### src/rtl/mw_writeback_stage.sv
// M/W pipeline register with writeback resolution: the W-stage GRF write address,
// write data and write enable, which also serve as the W-stage forwarding source.
module mw_writeback_stage #(
  parameter logic [31:0] PC_OFFSET = 32'd8,
  parameter int          LINK_REG  = 31
) (
  input  logic        clk,
  input  logic        reset,
  input  logic        en,
  input  logic        flush,
  input  logic [31:0] instr_M,
  input  logic [31:0] pc_M,
  input  logic [31:0] alu_M,
  input  logic [31:0] dm_rd_M,
  input  logic        reg_write_M,
  input  logic [1:0]  grf_a3_sel_M,
  input  logic [1:0]  grf_wd_sel_M,
  input  logic [2:0]  load_type_M,
  output logic [31:0] instr_W,
  output logic [31:0] pc_W,
  output logic        grf_we_W,
  output logic [4:0]  grf_a3_W,
  output logic [31:0] grf_wd_W
);

  localparam logic [4:0] LINK_A3 = 5'(LINK_REG);

  localparam logic [1:0] A3_RT   = 2'd0;
  localparam logic [1:0] A3_RD   = 2'd1;
  localparam logic [1:0] A3_LINK = 2'd2;

  localparam logic [1:0] WD_ALU  = 2'd0;
  localparam logic [1:0] WD_DM   = 2'd1;
  localparam logic [1:0] WD_LINK = 2'd2;

  localparam logic [2:0] LD_LBU  = 3'd1;
  localparam logic [2:0] LD_LB   = 3'd2;
  localparam logic [2:0] LD_LHU  = 3'd3;
  localparam logic [2:0] LD_LH   = 3'd4;

  logic [31:0] instr_q, instr_d;
  logic [31:0] pc_q, pc_d;
  logic [31:0] alu_q, alu_d;
  logic [31:0] dm_rd_q, dm_rd_d;
  logic        reg_write_q, reg_write_d;
  logic [1:0]  a3_sel_q, a3_sel_d;
  logic [1:0]  wd_sel_q, wd_sel_d;
  logic [2:0]  load_type_q, load_type_d;

  // Picks the addressed byte/halfword of the raw DM word and extends it.
  // alu[0] is ignored for halfwords; misalignment is trapped elsewhere.
  function automatic logic [31:0] load_extend(input logic [31:0] word,
                                              input logic [1:0]  off,
                                              input logic [2:0]  ltype);
    logic [7:0]  b;
    logic [15:0] h;
    b = word[{off, 3'b000} +: 8];
    h = off[1] ? word[31:16] : word[15:0];
    case (ltype)
      LD_LBU:  load_extend = {24'd0, b};
      LD_LB:   load_extend = {{24{b[7]}}, b};
      LD_LHU:  load_extend = {16'd0, h};
      LD_LH:   load_extend = {{16{h[15]}}, h};
      default: load_extend = word;
    endcase
  endfunction

  always_comb begin
    instr_d     = instr_q;
    pc_d        = pc_q;
    alu_d       = alu_q;
    dm_rd_d     = dm_rd_q;
    reg_write_d = reg_write_q;
    a3_sel_d    = a3_sel_q;
    wd_sel_d    = wd_sel_q;
    load_type_d = load_type_q;
    if (flush) begin
      instr_d     = '0;
      pc_d        = '0;
      alu_d       = '0;
      dm_rd_d     = '0;
      reg_write_d = 1'b0;
      a3_sel_d    = '0;
      wd_sel_d    = '0;
      load_type_d = '0;
    end else if (en) begin
      instr_d     = instr_M;
      pc_d        = pc_M;
      alu_d       = alu_M;
      dm_rd_d     = dm_rd_M;
      reg_write_d = reg_write_M;
      a3_sel_d    = grf_a3_sel_M;
      wd_sel_d    = grf_wd_sel_M;
      load_type_d = load_type_M;
    end
  end

  // M -> W boundary
  always_ff @(posedge clk) begin
    if (reset) begin
      instr_q     <= '0;
      pc_q        <= '0;
      alu_q       <= '0;
      dm_rd_q     <= '0;
      reg_write_q <= 1'b0;
      a3_sel_q    <= '0;
      wd_sel_q    <= '0;
      load_type_q <= '0;
    end else begin
      instr_q     <= instr_d;
      pc_q        <= pc_d;
      alu_q       <= alu_d;
      dm_rd_q     <= dm_rd_d;
      reg_write_q <= reg_write_d;
      a3_sel_q    <= a3_sel_d;
      wd_sel_q    <= wd_sel_d;
      load_type_q <= load_type_d;
    end
  end

  always_comb begin
    case (a3_sel_q)
      A3_RT:   grf_a3_W = instr_q[20:16];
      A3_RD:   grf_a3_W = instr_q[15:11];
      A3_LINK: grf_a3_W = LINK_A3;
      default: grf_a3_W = 5'd0;
    endcase
  end

  // Suppressing $0 writes keeps the hazard unit from ever forwarding into $0.
  assign grf_we_W = reg_write_q & (grf_a3_W != 5'd0);

  always_comb begin
    case (wd_sel_q)
      WD_ALU:  grf_wd_W = alu_q;
      WD_DM:   grf_wd_W = load_extend(dm_rd_q, alu_q[1:0], load_type_q);
      WD_LINK: grf_wd_W = pc_q + PC_OFFSET;
      default: grf_wd_W = 32'd0;
    endcase
  end

  assign instr_W = instr_q;
  assign pc_W    = pc_q;

endmodule

### config.mk
export PLATFORM = asap7
export DESIGN_NAME = mw_writeback_stage
export DESIGN_NICKNAME = d
export VERILOG_FILES = /design/src/rtl/mw_writeback_stage.sv
export SDC_FILE = /design/constraint.sdc
export NUM_CORES = 1
export LEC_CHECK = 0
export CELL_PAD_IN_SITES_DETAIL_PLACEMENT = 1
export CELL_PAD_IN_SITES_GLOBAL_PLACEMENT = 1
export CORE_AREA = 1 1 20 20.2
export CORNER = TC
export CTS_CLUSTER_SIZE = 30
export DETAILED_ROUTE_END_ITERATION = 8
export DIE_AREA = 0 0 21 21.2
export DONT_BUFFER_PORTS = 1
export PLACE_DENSITY_LB_ADDON = 0.1
export SYNTH_ARGS = -nofsm -noshare
export SYNTH_HDL_FRONTEND = slang
export SYNTH_SLANG_ARGS = --single-unit
### constraint.sdc
# times in ps, capacitances in fF
create_clock -name clk -period 457 [get_ports clk]
set_input_delay 137.1 -clock clk [delete_from_list [all_inputs] [get_ports clk]]
set_output_delay 137.1 -clock clk [all_outputs]
set_load 2 [all_outputs]
==> metrics.txt <==
R2R Setup Slk 286 ps; Hold Path Class input pin to flip-flop; WP buf/inv 0; Hold-fix buffers, CTS 0; drt drc 0; Die ar. 445 um2; Post-synth top cells NAND2x1, OA211x2, DFFHQNx1, INVx1, BUFx2; Critical Path Start Type flip-flop; Worst-path clk slew ~17 ps; Synth cell types 29; critical path fanouts, max 7; minimum clock period between 500 and 600 ps; failing checks negative setup slack; CTS tree done; M3 wire length 1.53 mm; WHS Path Cells 1; cell taking the most area after synthesis DFFHQNx1; most used cell, CP OR5x1; final hold viol count 0; status finished with violations; share of the synthesized area in the top cell type 37.4%; Syn. warnings 1; crit-path cells OR5x1, OR4x2, OR5x1, AND2x2, AO211x2; period utilisation layout 115%; CP endpoint kind primary output; CTS Buf Count 17; ANT cells 0; Syn Nets 994; skew final 0 ps; share of layout cells above drive strength 1 36.0%; clock latency on the worst-skew pair 85 ps; Cell Area, Synth between 100 and 150 um2; cell with the most instances after synthesis NAND2x1; remaining antenna violation count after routing 0; drt wl/cell between 3 and 4 um; Die Height 21.2 um; GP Congestion 0.588; dpl hpwl 2.59 mm; largest net degree at the start of global routing 137; H-tree depth 4; Crit path largest cell delay 67 ps; Max VDD drop 2.06 mV; first-pass GRT wire length 4.84 mm; Register-to-Register Path Depth 4; FP Rows 70; Final Slew Violations 0; Crit-path slowest cell OR5x1; CP delay by family, top simple AND/OR/NAND/NOR gates; Worst Min Path Start alu_M[23]; worst slew pin tran roughly 200 ps; f_max 1.91 GHz; Clock Sinks 136; drt first pass iters 4; Critical R2R Launch alu_q[1]; starting density of the core 29.6%; DR vias 8,110; Setup CP Type flip-flop to primary output; grt ovf 0; Power Density 7640 nW/um2; sequential fraction of the synthesis area 37.4%; clock tree buffer depth 2; cell count after placement 972; asr flop ratio synth 0%; fin worst setup slack -67.2 ps; reg-to-reg endpoint alu_q[1]; WL M4 385 um; io pins 242; CP Data Required Time 320 ps; P&R area growth vs syn 11.9%; Max-cap violations 0; most used flip-flop cell after synthesis DFFHQNx1; core area between 300 and 400 um2; vias per inst 7.89; slew margin rel. 36.2%; Avg Cell Area, Syn 0.124 um2; post-layout util around a third; #FFs+latches synth 136; Final Setup Violations 30; die width 21 um; fin cells 1,028; GRT Util Overall 9.02%; Iter 0 DRT Violations 166; Worst EP arrival about 390 ps; Area contributors post-synth DFFHQNx1, OA211x2, NAND2x1; vias in the first global route approximately 7,900; detailed-route wire length 3.34 mm; RSZ-0062 raised after global routing yes; I/O Buffers 0; clk root buf BUFx4; gate count of the mapped netlist 854; dpl ws 16.0 ps; fin nets 1,015; M2 wire length 1.20 mm; Hold Path Sink alu_q[23]; Leakage Power 110 nW
layout make-up:
class	count	area, um2
Tap cell	140	4.08
Sequential cell	136	39.7
Multi-Input combinational cell	549	57.7
Inverter	100	4.48
Timing Repair Buffer	71	7.07
Fill cell	1945	239
Clock inverter	6	0.525
Clock buffer	26	5.28
state kept, by name (all words and copies together), names as in the netlist:
signal       cells
instr_W         32
a3_sel_q         2
pc_W            32
load_type_q      3
wd_sel_q         2
dm_rd_q         32
alu_q           32
reg_write_q      1
kinds of logic (layout without fill, tap and decap cells):
| group | after synthesis | in the layout | share of synthesized area [%] |
|---|---|---|---|
| XOR/XNOR | 8 | 8 | 1.21 |
| AND/OR/NAND/NOR | 271 | 271 | 23.2 |
| buffers and inverters | 169 | 203 | 8.93 |
| adder cells (fa/ha/maj) | 1 | 1 | 0.124 |
| flip-flops | 136 | 136 | 37.4 |
| AO/OA/AOI/OAI | 269 | 269 | 29.2 |
per-stage QoR:
step	power [W]	cell area, um2	hold WS, ps	setup TNS, ps
3_5_place_dp	0.000520	110	83.4	0
3_3_place_gp	0.000519	110	82.7	0
5_1_grt	0.000934	119	56.9	-1758
2_1_floorplan	0.000499	106	81.4	0
4_1_cts	0.000916	118	59.5	-1388
6_report	0.000908	119	64.6	-1317
report_power, final:
part	switching [W]	internal [W]
clock	0.000151	0.000244
sequential	0.0000153	0.000371
combinational	0.0000706	0.0000559
total	0.000237	0.000671
repair_timing:
action                                  4_1_cts  5_1_grt
setup buffers                                21        4
endpoints found under the setup margin       32       33
gates resized for setup                      27        5
pin swaps                                    42       19
how the worst max path moves through the flow:
stage / cells after the start / startpoint / end
6_report: 5 / pc_W[6] / grf_wd_W[28]
5_1_grt: 5 / pc_W[6] / grf_wd_W[28]
4_1_cts: 6 / pc_W[3] / grf_wd_W[23]
3_5_place_dp: 5 / pc_W[6] / grf_wd_W[27]
3_3_place_gp: 5 / pc_W[7] / grf_wd_W[27]
2_1_floorplan: 6 / pc_W[7] / grf_wd_W[27]
placed cells by master, fill, tap and decap left out, types with 4 or more instances in the layout:
cell,synthesis,layout
OR5x1,11,11
OA211x2,149,149
INVx3,0,4
BUFx10,0,20
AND2x2,9,7
OR4x1,17,16
NOR2x1,24,22
AND3x1,8,6
AND4x1,9,9
OR2x2,7,7
BUFx3,0,55
AOI21x1,10,10
AO221x1,8,8
DFFHQNx1,136,134
BUFx6f,1,12
OR3x1,28,28
NAND2x1,155,151
OAI21x1,15,15
INVx1,100,96
XNOR2x2,6,6
BUFx4f,0,5
AO21x1,38,33
OA21x2,19,19
NAND2x2,0,4
AO21x2,0,5
AO32x1,11,11
OAI22x1,12,12
layer usage:
metal  vias up  global-route usage, %  part of all wire, %
M5           0                   4.20                  6.6
M4         155                   5.38                   12
M1        3052                      -                    -
M6           0                      0                    0
M3         475                   17.2                   46
M2        4428                   17.7                   36
M7           -                      0                    0
No activity file was read; power rests on OpenSTA's default activity.
